### src/rtl/gate_tester.sv
// Truth-table sweeper for a 2-input gate: drives each vector {dut_a,dut_b},
// waits SETTLE cycles, samples dut_c against EXPECT and accumulates mismatches.
module gate_tester #(
    parameter int         SETTLE = 2,
    parameter logic [3:0] EXPECT = 4'b1000
) (
    input  logic       clock,
    input  logic       reset_n,
    input  logic       start,
    input  logic       abort,
    input  logic       dut_c,
    output logic       dut_a,
    output logic       dut_b,
    output logic       busy,
    output logic       done,
    output logic       pass,
    output logic [2:0] err_count,
    output logic [3:0] fail_vec,
    output logic [2:0] fsm_state
);

    typedef enum logic [2:0] {
        ST_IDLE   = 3'd0,
        ST_DRIVE  = 3'd1,
        ST_SETTLE = 3'd2,
        ST_SAMPLE = 3'd3,
        ST_DONE   = 3'd4
    } state_t;

    // Last value of the settle counter before moving on to SAMPLE.
    localparam logic [3:0] SETTLE_LAST = (SETTLE == 0) ? 4'd0 : 4'(SETTLE - 1);

    state_t     state;
    state_t     state_next;
    logic [1:0] vec;
    logic [3:0] cnt;
    logic       mismatch;

    assign mismatch = (dut_c != EXPECT[vec]);

    always_ff @(posedge clock or negedge reset_n) begin
        if (!reset_n) begin
            state <= ST_IDLE;
        end else begin
            state <= state_next;
        end
    end

    always_comb begin
        state_next = state;
        case (state)
            ST_IDLE: begin
                if (start) state_next = ST_DRIVE;
            end
            ST_DRIVE: begin
                if (abort)            state_next = ST_IDLE;
                else if (SETTLE == 0) state_next = ST_SAMPLE;
                else                  state_next = ST_SETTLE;
            end
            ST_SETTLE: begin
                if (abort)                     state_next = ST_IDLE;
                else if (cnt == SETTLE_LAST)   state_next = ST_SAMPLE;
            end
            ST_SAMPLE: begin
                if (abort)            state_next = ST_IDLE;
                else if (vec == 2'd3) state_next = ST_DONE;
                else                  state_next = ST_DRIVE;
            end
            ST_DONE: begin
                state_next = ST_IDLE;
            end
            default: begin
                state_next = ST_IDLE;
            end
        endcase
    end

    always_ff @(posedge clock or negedge reset_n) begin
        if (!reset_n) begin
            vec       <= 2'd0;
            cnt       <= 4'd0;
            err_count <= 3'd0;
            fail_vec  <= 4'd0;
            pass      <= 1'b0;
        end else begin
            case (state)
                ST_IDLE: begin
                    if (start) begin
                        vec       <= 2'd0;
                        err_count <= 3'd0;
                        fail_vec  <= 4'd0;
                        pass      <= 1'b0;
                    end
                end
                ST_DRIVE: begin
                    cnt <= 4'd0;
                    if (abort) pass <= 1'b0;
                end
                ST_SETTLE: begin
                    cnt <= cnt + 4'd1;
                    if (abort) pass <= 1'b0;
                end
                ST_SAMPLE: begin
                    // An abort on the sampling edge throws this vector's result away.
                    if (abort) begin
                        pass <= 1'b0;
                    end else begin
                        if (mismatch) begin
                            err_count     <= err_count + 3'd1;
                            fail_vec[vec] <= 1'b1;
                        end
                        if (vec == 2'd3) begin
                            pass <= (err_count == 3'd0) && !mismatch;
                        end else begin
                            vec <= vec + 2'd1;
                        end
                    end
                end
                default: begin
                end
            endcase
        end
    end

    assign busy      = (state != ST_IDLE);
    assign done      = (state == ST_DONE);
    assign dut_a     = busy & vec[1];
    assign dut_b     = busy & vec[0];
    assign fsm_state = state;

endmodule

### config.mk
export PLATFORM = ihp-sg13g2
export DESIGN_NAME = gate_tester
export DESIGN_NICKNAME = d
export VERILOG_FILES = /design/src/rtl/gate_tester.sv
export SDC_FILE = /design/constraint.sdc
export NUM_CORES = 1
export LEC_CHECK = 0
export CAP_MARGIN = 20
export CORE_AREA = 18 18 81 84
export CTS_BUF_LIST = sg13g2_buf_4 sg13g2_buf_8 sg13g2_buf_16
export DETAILED_ROUTE_END_ITERATION = 10
export DIE_AREA = 0 0 99 102
export DONT_BUFFER_PORTS = 1
export HOLD_SLACK_MARGIN = 0.03
export PLACE_DENSITY = 0.67
export SYNTH_ARGS = -nofsm -noshare
export SYNTH_HDL_FRONTEND = slang
export SYNTH_SLANG_ARGS = --single-unit
### constraint.sdc
create_clock -name clock -period 1.1 [get_ports clock]
set_input_delay 0.22 -clock clock [delete_from_list [all_inputs] [get_ports clock]]
set_output_delay 0.22 -clock clock [all_outputs]
set_load 0.03 [all_outputs]
== After elaboration in Yosys (flattened, before gate mapping) ==
Index checks and enable logic that the tools add are counted.
Operators by class
  add/sub/neg operators: 3
  magnitude comparators: 2
  eq/ne operators: 14
  muxes and demuxes: 29
  bitwise gates (word level): 3
  reduce and logical (&&, ||, !) cells: 14
Operators with widths (number)
  3-bit 2-to-1 mux: 8
  4-bit case mux with 2 select lines: 2
  4-bit 2-to-1 mux: 3
  3-bit case mux with 4 select lines: 1
  4-bit AND reduction: 3
  2-bit 2-to-1 mux: 4
  2-bit inequality test (second input constant): 4
  3-bit by 2-bit equality test with 1-bit output (second input constant): 2
  3-bit logical NOT: 2
  1-bit 2-to-1 mux: 6
  3-bit inequality test (second input constant): 2
  3-bit case mux with 2 select lines: 1
  3-bit nonzero test: 2
  4-bit by 1-bit adder with 4-bit output (second input constant): 1
  4-bit by 1-bit equality test with 1-bit output (second input constant): 1
  4-bit bitwise OR: 1
  2-bit case mux with 2 select lines: 1
  2-bit nonzero test: 2
  3-bit by 1-bit adder with 3-bit output (second input constant): 1
  3-bit by 1-bit equality test with 1-bit output (second input constant): 1
  3-bit equality test (second input constant): 1
  2-bit by 3-bit < comparator with 1-bit output (second input constant): 1
  1-bit case mux with 3 select lines: 1
  2-bit by 1-bit adder with 2-bit output (second input constant): 1
  other kinds (11): 13
Word-level totals
  flip-flop bits (word level): 17
  input port bits: 5
  output and inout port bits: 15

== Longest topological paths before layout ==
Gate-level depths: netlist (run 1).
  depth after elaboration: 8
  mapped depth: 6
  depth with buffers taken out: 4

== Worst setup path after synthesis (run 1) ==
Ideal clock, no wire load.
  path type: register -> output
  from: register state[0] (netlist: fsm_state[0])
  to: output port dut_b
  arrival: 845 ps
  slack: 35 ps
  stages on the path, launching flop included: 5
  buffers on the path: 2
  path through: dfrbpq_1 buf_8 buf_1 nor3_1 nor2b_1
On the way
  longest elaborated chain between the ends: 2
Ends and longest elaborated chain
  start, declared: line 33  | state_t state;
  start signal, assigned: line 45  | state <= state_next;
  3-bit nonzero test: line 125  | assign busy = (state != ST_IDLE);
  1-bit bitwise AND: line 128  | assign dut_b = busy & vec[0];
  end, declared: line 13  | output logic dut_b,
No other way between the ends.

== Final worst setup path (run 1) ==
  from: register state[1] (netlist: fsm_state[1])
  to: output port done
On the way
  longest elaborated chain between the ends: 1
Ends and longest elaborated chain
  3-bit equality test: line 126  | assign done = (state == ST_DONE);
  end, declared: line 15  | output logic done,
No other way between the ends.

==> results of run 1 <==
[registers in the layout, summed over array words and instances (netlist names)]
name,cells
cnt,4
err_count,3
fail_vec,4
fsm_state,3
pass,1
vec,2
[power groups by stage]
| stage | Combinational (mW) | Sequential (mW) | Clock [mW] |
|---|---|---|---|
| finish | 0.766 | 1.20 | 0.324 |
| global route | 0.863 | 1.22 | 0.366 |
| CTS | 0.754 | 1.20 | 0.335 |
| detailed placement | 0.743 | 1.21 | 0 |
| global placement | 0.724 | 1.20 | 0 |
| floorplan | 0.496 | 1.22 | 0 |
[layer usage]
metal,global-route usage (%),wire length [um],share of wire [%]
Metal5,0,0,0
Metal4,0.2821,88,2.5
Metal3,8.027,1421,41
Metal2,13.87,1966,57
[cell type report]
| type | instances | area, um^2 |
|---|---|---|
| clock inverter | 3 | 16.33 |
| fill | 240 | 1970 |
| multi-input combinational | 89 | 885.4 |
| inverter | 10 | 54.43 |
| timing repair buffer | 19 | 174.2 |
| clock buffer | 5 | 72.58 |
| sequential | 17 | 836.4 |
[stage by stage]
step,std cells,setup slack (ns)
finish,143,0.06942
floorplan,122,0.03455
CTS,142,0.01701
global placement,134,0.1553
detailed placement,134,0.09559
global route,143,0.005151
[placed cells by master (no fill, tap or decap), drive strengths merged, types with 3 or more instances in the layout]
master / count
and2: 4
nand2b: 5
nand2: 9
a21oi: 4
nor3: 6
inv: 13
nor4: 3
nor2: 11
buf: 24
o21ai: 10
nor2b: 8
nand3: 4
dfrbpq: 17
a22oi: 12
xnor2: 3
[worst max path at each step]
stage / end / depth (start not counted)
after floorplan: dut_b / 4
after global placement: dut_b / 4
after detailed placement: dut_b / 4
after CTS: done / 3
after global routing: dut_b / 3
final: done / 3
[kinds of logic after synthesis]
family	after synthesis	share of synthesized area, %
AO/OA/AOI/OAI	30	17.04
XOR/XNOR	3	2.382
buffers and inverters	16	6.549
flip-flops	17	45.55
multiplexers	1	0.9923
AND/OR/NAND/NOR	55	27.49
[timing repair]
| item | in CTS | in global routing |
|---|---|---|
| setup endpoints to repair | 4 | 4 |
| gates cloned | 0 | 0 |
| pin swaps | 1 | 1 |
| resized for setup | 3 | 3 |
| setup buffers | 0 | 1 |
==> key figures, run 1 <==
Worst setup path
  – Cells on worst reg2reg path: 5
  – Slowest CP cell: dfrbpq_2
  – Family with the most delay on the worst path: simple AND/OR/NAND/NOR gates
  – WP buf/inv: 1
  – Worst path max stage delay: 0.22 ns
  – Reg2reg end: fail_vec[2]
  – Max Fanout on Critical Path: 8
  – R2R setup slack: 0.10 ns
  – Critical path launch point: fsm_state[1]
  – Startpoint types: flop
  – Critical path arrival: approximately 0.81 ns
  – Reg-to-reg startpoint: fsm_state[2]
  – Crit Path Class: reg -> out
  – Worst setup EP type: output pin
  – CP cell instances: buf_8 -> nor2_1 -> and2_2
  – Worst EP required: 0.88 ns

CTS
  – Root Driver: buf_4
  – Clk sink count: 17
  – Total CTS buffers: 5
  – Clk Latency, worst-skew pair: between 0.15 and 0.2 ns
  – CTS clk-pin slew, worst paths: about 0.04 ns
  – Clock tree buffer depth: 2
  – TritonCTS clock tree: built
  – H-tree Lvls: 2
  – Post-CTS Hold Buffers: 0

Power
  – Pwr Density: 1123 mW/mm^2
  – Clock power share: 14.2%
  – Psw: 0.7411 mW
  – Sequential fraction of design power: 52.4%
  – Peak supply drop: 9.112 mV
  – Internal: 1.550 mW
  – Net Sw Frac: 32.34%
  – Gate power share: 33.4%
  – Static Leak: around 130 nW
  – Power Total: 2.291 mW

Yosys
  – Share of Yosys cell area claimed by the top area cell type: between 40% and 50%
  – Sequential fraction of the synthesis area: 45.55%
  – Post-synth top cells: dfrbpq_1 (17), a22oi_1 (12), inv_1 (10), o21ai_1 (10)
  – Synthesized area: 0.001829 mm^2
  – Synth top area cells: dfrbpq_1 (46%), a22oi_1 (7.1%), o21ai_1 (5.0%)
  – Yosys reg bits: 17
  – Netlist cell types: 26
  – Synthesized Nets: 127
  – Syn avg cell area: about 15 um^2
  – Yosys top cell by area: dfrbpq_1
  – Ys Warns: 1
  – Syn Inst Count: 122
  – Most common cell in the netlist: dfrbpq_1
  – Commonest register cell after synthesis: dfrbpq_1

Layout
  – N_diodes: 0
  – Area Overhead vs Synth: 11.51%
  – Core Util, Final: 50.86%
  – Post-route cell area: 0.002039 mm^2
  – Layout cell share with drive strength beyond 1: 13.29%
  – Fin nets: 147

Run status
  – Status: finished clean

GRT
  – Gr usage total: 5.392%
  – Vias in the first global route: 980
  – Initial antenna violation count: 0
  – Largest net degree at the start of global routing: 18
  – GR Overflow Total: 0
  – First-pass GRT wire length: between 5000 and 6000 um

Timing
  – Endpoints failing hold: 0
  – Fin crit share: 93.69%
  – Final Setup Violations: 0
  – RSZ-0062 raised after global routing: no
  – Final number of max-transition violations: 0
  – Slew margin rel.: 91.60%
  – Final worst path period need: 1.031 ns
  – Setup_tns: 0 ns
  – Final setup skew: around 0.0049 ns
  – Slew @ Worst Pin: around 0.21 ns
  – Hold Slack: slightly below 0.09 ns
  – Max frequency: 0.9703 GHz
  – Max-fanout violation count: 0

Die
  – Initial Utilization: 45.61%
  – Die area: 0.01010 mm^2
  – # rows: 17
  – N_taps: 0
  – Die width: just under 100 um
  – CORE AREA: 0.004010 mm^2
  – # IOs: 20
  – Die Ht: around 100 um

Route
  – Routed WL per cell: 24.31 um
  – Drt first pass iters: 4
  – Final ANT Viol Nets: 0
  – DRC: 0
  – Drt total wl: ~3500 um
  – Drt first-iter violations: 95
  – Routed vias: 911
  – Vias per Instance: around 6.4

Min path
  – Hold WC Path Type: in -> reg
  – WHS Path Cells: 1
  – Worst hold endpoint: fsm_state[2]
  – Worst min-delay path startpoint: abort

Flow run
  – Maxcap violations: 0

Placement
  – Gp weighted congestion: 0.4776
  – Number of port buffers: 0
  – Hpwl dp: 2655 um
  – Area after DPL: 0.001923 mm^2
No activity file was read; power rests on OpenSTA's default activity.
==> run 2: changes to the inputs <==
--- a/config.mk
+++ b/config.mk
@@ -13,6 +13,7 @@
 export DONT_BUFFER_PORTS = 1
 export HOLD_SLACK_MARGIN = 0.03
 export PLACE_DENSITY = 0.67
+export REMOVE_ABC_BUFFERS = 1
 export SYNTH_ARGS = -nofsm -noshare
 export SYNTH_HDL_FRONTEND = slang
 export SYNTH_SLANG_ARGS = --single-unit
==> run 2 against run 1 <==
  * Register-to-register slack better by 0.05 ns
  * Wire length down 3.7%
  * Utilization about the same
  * Worst setup slack worse by 0.0023 ns
  * Clock skew up 0.0020 ns
  * Highest routed layer unchanged
  * Clock power up 2%
  * Die area unchanged
  * Final cell count down 0.70%
  * Maximum frequency down 0.22%
  * Power down 0.95%
==> key figures, run 2 (synthesized netlist as in run 1, its figures left out) <==
Run status
  – Status: finished clean

CTS
  – Clk sink count: 17 (unchanged)
  – Setup bufs post-CTS: 0 (unchanged)
  – TritonCTS clock tree: built
  – Total CTS buffers: 5 (unchanged)
  – Root Driver: buf_4
  – Clock tree buffer depth: 2 (unchanged)
  – H-tree Lvls: 2 (unchanged)
  – CTS clk-pin slew, worst paths: 0.04 ns (about the same)
  – Clk Latency, worst-skew pair: 0.19 ns (about the same)

Route
  – Final ANT Viol Nets: 0 (unchanged)
  – DR WL Metal4: 95 um (+8.0%)
  – Metal3 Wirelength: 1329 um (-6.5%)
  – Vias per Instance: 6.359 (-0.18%)
  – DRC: 0 (unchanged)
  – Top sig layer: Metal4
  – Routed vias: 903 (-0.88%)
  – DRT Metal2 WL: 1922 um (-2.2%)
  – Drt first pass iters: 4 (unchanged)
  – Drt first-iter violations: 93 (-2.1%)
  – Routed WL per cell: 23.56 um (-3.1%)
  – Drt total wl: 3346 um (-3.7%)

Die
  – Die width: 99 um (unchanged)
  – Initial Utilization: 45.61% (unchanged)
  – Die Ht: 102 um (unchanged)
  – Die area: 0.01010 mm^2 (unchanged)
  – CORE AREA: 0.004010 mm^2 (unchanged)
  – N_taps: 0 (unchanged)
  – # IOs: 20 (unchanged)
  – # rows: 17 (unchanged)

Timing
  – RSZ-0062 raised after global routing: no
  – Final setup skew: 0.006972 ns (+0.002040 ns)
  – Slew @ Worst Pin: 0.2064 ns (-0.004177 ns)
  – Final worst path period need: 1.033 ns (+0.002257 ns)
  – Max-fanout violation count: 0 (unchanged)
  – Final number of max-transition violations: 0 (unchanged)
  – Hold Slack: 0.09019 ns (+0.003313 ns)
  – Final Setup Violations: 0 (unchanged)
  – Slew margin rel.: 91.77% (+0.17 points)
  – Endpoints failing hold: 0 (unchanged)
  – Fin crit share: 93.89% (+0.21 points)
  – Max frequency: 0.9682 GHz (-0.22%)

Power
  – Peak supply drop: 5.991 mV (-34%)
  – Static Leak: 128.8 nW (-0.79%)
  – Pwr Density: 1114 mW/mm^2 (-0.86%)
  – Power Total: 2.269 mW (-0.95%)

Layout
  – Most frequent cells in the layout: dfrbpq_1 (16), inv_1 (13), a22oi_1 (12)
  – Commonest non-fill, non-tap cell in the layout: dfrbpq_1
  – Layout Cells excl Fill: 142 (-0.70%)
  – Fin nets: 146 (-0.68%)
  – Largest registers: cnt (4), fail_vec (4)
  – Layout cell share with drive strength beyond 1: 15.49% (+2.2 points)
  – Area Overhead vs Synth: 11.41% (about the same)
  – N_diodes: 0 (unchanged)
  – Post-route cell area: 0.002038 mm^2 (about the same)

Worst setup path
  – Crit Path Class: reg -> out
  – Worst setup EP type: output pin
  – Max Fanout on Critical Path: 7 (-1)
  – Startpoint types: flop
  – Critical path arrival: 0.81 ns (about the same)
  – Worst EP required: 0.88 ns (about the same)

GRT
  – Vias in the first global route: 859 (-12%)
  – Gr usage total: 5.048% (-0.34 points)
  – Largest net degree at the start of global routing: 18 (unchanged)
  – Initial antenna violation count: 0 (unchanged)
  – First-pass GRT wire length: 5407 um (-7.5%)
  – GR Overflow Total: 0 (unchanged)

Placement
  – Area after DPL: 0.001923 mm^2 (unchanged)
  – Gp weighted congestion: 0.4707 (-1.4%)
  – Hpwl dp: 2532 um (-4.6%)
  – Placed insts: 134 (unchanged)
  – Number of port buffers: 0 (unchanged)

Min path
  – Hold WC Path Type: in -> reg

Flow run
  – Maxcap violations: 0 (unchanged)
[run 2: worst max-delay path: stages (launching register included)]
cell and delay, ns:
dfrbpq_1 0.21, buf_2 0.12, nor2_1 0.11, and2_2 0.18
[run 2: per-layer routing]
| layer | vias up | GRT usage [%] |
|---|---|---|
| Metal2 | 398 | 13.78 |
| Metal4 | 0 | 0 |
| Metal5 | - | 0 |
| Metal3 | 23 | 7.098 |
| Metal1 | 482 | - |
[run 2: area by class of cell]
class,instances,area (um^2)
inverter,10,54.43
clock buffer,5,72.58
multi-input combinational,89,885.4
clock inverter,3,16.33
timing repair buffer,18,174.2
sequential,17,834.6
fill,249,1972
[run 2: worst paths after layout]
path | slack [ns] | start | to | cells past startpoint
hold reg to reg | 0.35 | cnt[1] | cnt[1] | 2
max in group asynchronous | 0.95 | reset_n | vec[0] | 0
setup reg to reg | 0.15 | fsm_state[1] | err_count[2] | 6
setup / recovery | 0.07 | fsm_state[1] | done | 3
min in group asynchronous | 0.12 | reset_n | cnt[1] | 0
hold / removal | 0.09 | abort | fsm_state[2] | 1
[run 2: where the power goes]
part / total [mW] / switching (mW) / internal (mW)
registers: 1.20 / 0.149 / 1.05
logic: 0.741 / 0.431 / 0.311
clock network: 0.330 / 0.155 / 0.175
[run 2: repair_timing]
item                                    in CTS  in global routing
pin swaps                                    0                  1
endpoints found under the setup margin       2                  6
gates resized for setup                      2                  7
endpoints found under the hold margin        0                  0
hold buffers                                 0                  0
[run 2: metrics by stage]
step	util (%)	TNS [ns]	setup WS (ns)
after CTS	50.27	0	0.005334
final	50.81	0	0.06716
after floorplan	-	-0.3881	-0.08718
after global routing	50.81	0	0.006329
after detailed placement	47.96	0	0.1762
after global placement	47.96	0	0.1868
==> run 3: changes to the inputs <==
--- a/config.mk
+++ b/config.mk
@@ -6,10 +6,10 @@
 export NUM_CORES = 1
 export LEC_CHECK = 0
 export CAP_MARGIN = 20
-export CORE_AREA = 18 18 81 84
+export CORE_AREA = 20 20 83 86
 export CTS_BUF_LIST = sg13g2_buf_4 sg13g2_buf_8 sg13g2_buf_16
 export DETAILED_ROUTE_END_ITERATION = 10
-export DIE_AREA = 0 0 99 102
+export DIE_AREA = 0 0 103 106
 export DONT_BUFFER_PORTS = 1
 export HOLD_SLACK_MARGIN = 0.03
 export PLACE_DENSITY = 0.67
==> constraint.sdc (replaced) <==
create_clock -name clock -period 1 [get_ports clock]
set_input_delay 0.2 -clock clock [delete_from_list [all_inputs] [get_ports clock]]
set_output_delay 0.2 -clock clock [all_outputs]
set_load 0.03 [all_outputs]
==> run 3 against run 2 <==
  * Sequential cell count stayed put
  * Combinational power is 15% higher
  * Power is 11% higher
  * Hold slack worse by 0.020 ns
  * Register-to-register slack worse by 0.04 ns
  * Die area is 8.1% higher
==> key figures, run 3 (synthesized netlist as in run 1, its figures left out) <==
Layout
  – Fin nets: 154 (+5.5%)
  – N_diodes: 0 (unchanged)
  – Commonest non-fill, non-tap cell in the layout: buf_1
  – Filler Cell Count: 227 (-8.8%)
  – Layout cell share with drive strength beyond 1: 14.67% (-0.83 points)
  – Area Overhead vs Synth: 14.19%
  – Most frequent cells in the layout: buf_1 (19), dfrbpq_1 (14), inv_1 (13)
  – Layout Cells excl Fill: 150 (+5.6%)
  – Largest registers: cnt (4), fail_vec (4)
  – Core Util, Final: 55.34% (+4.5 points)

CTS
  – Post-CTS Hold Buffers: 0 (unchanged)
  – CTS clk-pin slew, worst paths: 0.04 ns (about the same)
  – Clk Latency, worst-skew pair: 0.18 ns (about the same)
  – Total CTS buffers: 5 (unchanged)
  – Clk sink count: 17 (unchanged)
  – Clock tree buffer depth: 2 (unchanged)
  – H-tree Lvls: 2 (unchanged)
  – Root Driver: buf_4
  – TritonCTS clock tree: built

Run status
  – Status: finished clean

Placement
  – Gp weighted congestion: 0.4965 (+5.5%)
  – Placed insts: 138 (+3.0%)
  – Post-Place Setup Slack: 0.06867 ns (-0.1076 ns)
  – Number of port buffers: 0 (unchanged)
  – Hpwl dp: 2662 um (+5.1%)

Die
  – CORE AREA: 0.003774 mm^2 (-5.9%)
  – # IOs: 20 (unchanged)
  – Die width: 103 um (+4.0%)
  – Die Ht: 106 um (+3.9%)
  – N_taps: 0 (unchanged)
  – # rows: 16 (-1)
  – Die area: 0.01092 mm^2 (+8.1%)
  – Initial Utilization: 48.46% (+2.9 points)

Power
  – Peak supply drop: 7.068 mV (+18%)
  – Static Leak: 111.5 nW (-13%)
  – Sequential fraction of design power: 51.9% (-0.9 points)
  – Gate power share: 33.8% (+1.1 points)
  – Clock power share: 14.3% (-0.3 points)
  – Internal: 1.699 mW (+11%)
  – Pwr Density: 1203 mW/mm^2 (+8.0%)
  – Net Sw Frac: 32.37% (about the same)
  – Power Total: 2.513 mW (+11%)
  – Psw: 0.8134 mW (+11%)

GRT
  – Initial antenna violation count: 0 (unchanged)
  – Gr usage total: 4.836% (-0.21 points)
  – Largest net degree at the start of global routing: 18 (unchanged)
  – GR Overflow Total: 0 (unchanged)
  – Vias in the first global route: 917 (+6.8%)
  – First-pass GRT wire length: 5688 um (+5.2%)

Worst setup path
  – WP buf/inv: 1 (unchanged)
  – Startpoint types: flop
  – Cells on worst reg2reg path: 4 (-2)
  – Reg2reg end: pass
  – Reg-to-reg startpoint: vec[1]
  – Family with the most delay on the worst path: simple AND/OR/NAND/NOR gates
  – Worst setup EP type: output pin
  – R2R setup slack: 0.11 ns (-0.04 ns)
  – Worst EP required: 0.80 ns (-0.08 ns)
  – Max Fanout on Critical Path: 6 (-1)
  – Slowest CP cell: dfrbpq_2
  – Crit Path Class: reg -> out
  – Critical path arrival: 0.75 ns (-0.06 ns)
  – Critical path launch point: fsm_state[0]
  – Worst path max stage delay: 0.21 ns (about the same)
  – CP cell instances: buf_2 -> nor2_2 -> and2_2

Min path
  – Hold WC Path Type: in -> reg
  – Worst hold endpoint: fsm_state[2]
  – WHS Path Cells: 1 (unchanged)
  – Worst min-delay path startpoint: abort

Route
  – Drt total wl: 3506 um (+4.8%)
  – Vias per Instance: 6.280 (-1.2%)
  – Routed vias: 942 (+4.3%)
  – Drt first pass iters: 4 (unchanged)
  – Final ANT Viol Nets: 0 (unchanged)
  – Routed WL per cell: 23.37 um (-0.81%)
  – DRC: 0 (unchanged)
  – Drt first-iter violations: 24 (-74%)

Timing
  – Final setup skew: 0.004076 ns (-0.002896 ns)
  – Hold Slack: 0.07003 ns (-0.02016 ns)
  – Final Setup Violations: 0 (unchanged)
  – Final worst path period need: 0.9453 ns
  – Max-fanout violation count: 0 (unchanged)
  – Final number of max-transition violations: 0 (unchanged)
  – RSZ-0062 raised after global routing: no
  – Min setup slack post-route: 0.05469 ns (-0.01247 ns)
  – Slew margin rel.: 92.37% (+0.60 points)
  – Max frequency: 1.058 GHz
  – Endpoints failing hold: 0 (unchanged)
  – Fin crit share: 94.53%
  – Slew @ Worst Pin: 0.1912 ns (-0.01515 ns)

Flow run
  – Maxcap violations: 0 (unchanged)
run 3: power by group through the flow:
stage | Sequential, mW | Clock, mW | Combinational (mW)
6_report | 1.30 | 0.359 | 0.849
5_1_grt | 1.32 | 0.398 | 0.947
4_1_cts | 1.30 | 0.370 | 0.818
3_3_place_gp | 1.30 | 0 | 0.781
2_1_floorplan | 1.40 | 0 | 0.426
3_5_place_dp | 1.31 | 0 | 0.794
run 3: per-layer routing:
| metal | wire, um | global-route usage [%] | vias to the layer above |
|---|---|---|---|
| Metal1 | - | - | 496 |
| Metal2 | 1802 | 12.60 | 427 |
| Metal3 | 1583 | 7.505 | 19 |
| Metal4 | 120 | 0 | 0 |
| Metal5 | 0 | 0 | - |
run 3: repair_timing:
| item | 4_1_cts | 5_1_grt |
|---|---|---|
| gates resized for setup | 7 | 5 |
| setup endpoints to repair | 4 | 11 |
| pin swaps | 0 | 2 |
| setup buffers | 0 | 4 |
run 3: how the worst max path moves through the flow:
stage	end	slack, ns	cells after the start
after global placement	fsm_state[1]	0.09	4
after CTS	done	0.01	3
after floorplan	err_count[1]	-0.19	4
final	done	0.05	3
after detailed placement	cnt[0]	0.07	6
after global routing	dut_b	0.001	3
run 3: area by class of cell:
type                            instances  area (um^2)  share of cell area, %
Clock inverter                          3        16.33                 0.7819
Multi-Input combinational cell         89        889.1                  42.57
Clock buffer                            5        72.58                  3.475
Timing Repair Buffer                   26        217.7                  10.43
Sequential cell                        17        838.3                  40.14
Inverter                               10        54.43                  2.606
run 3: per-stage QoR:
step	instance area [um^2]	TNS (ns)
after floorplan	1764	-1.386
after global placement	1934	0
after detailed placement	1934	0
after CTS	2047	0
after global routing	2088	0
final	2088	0
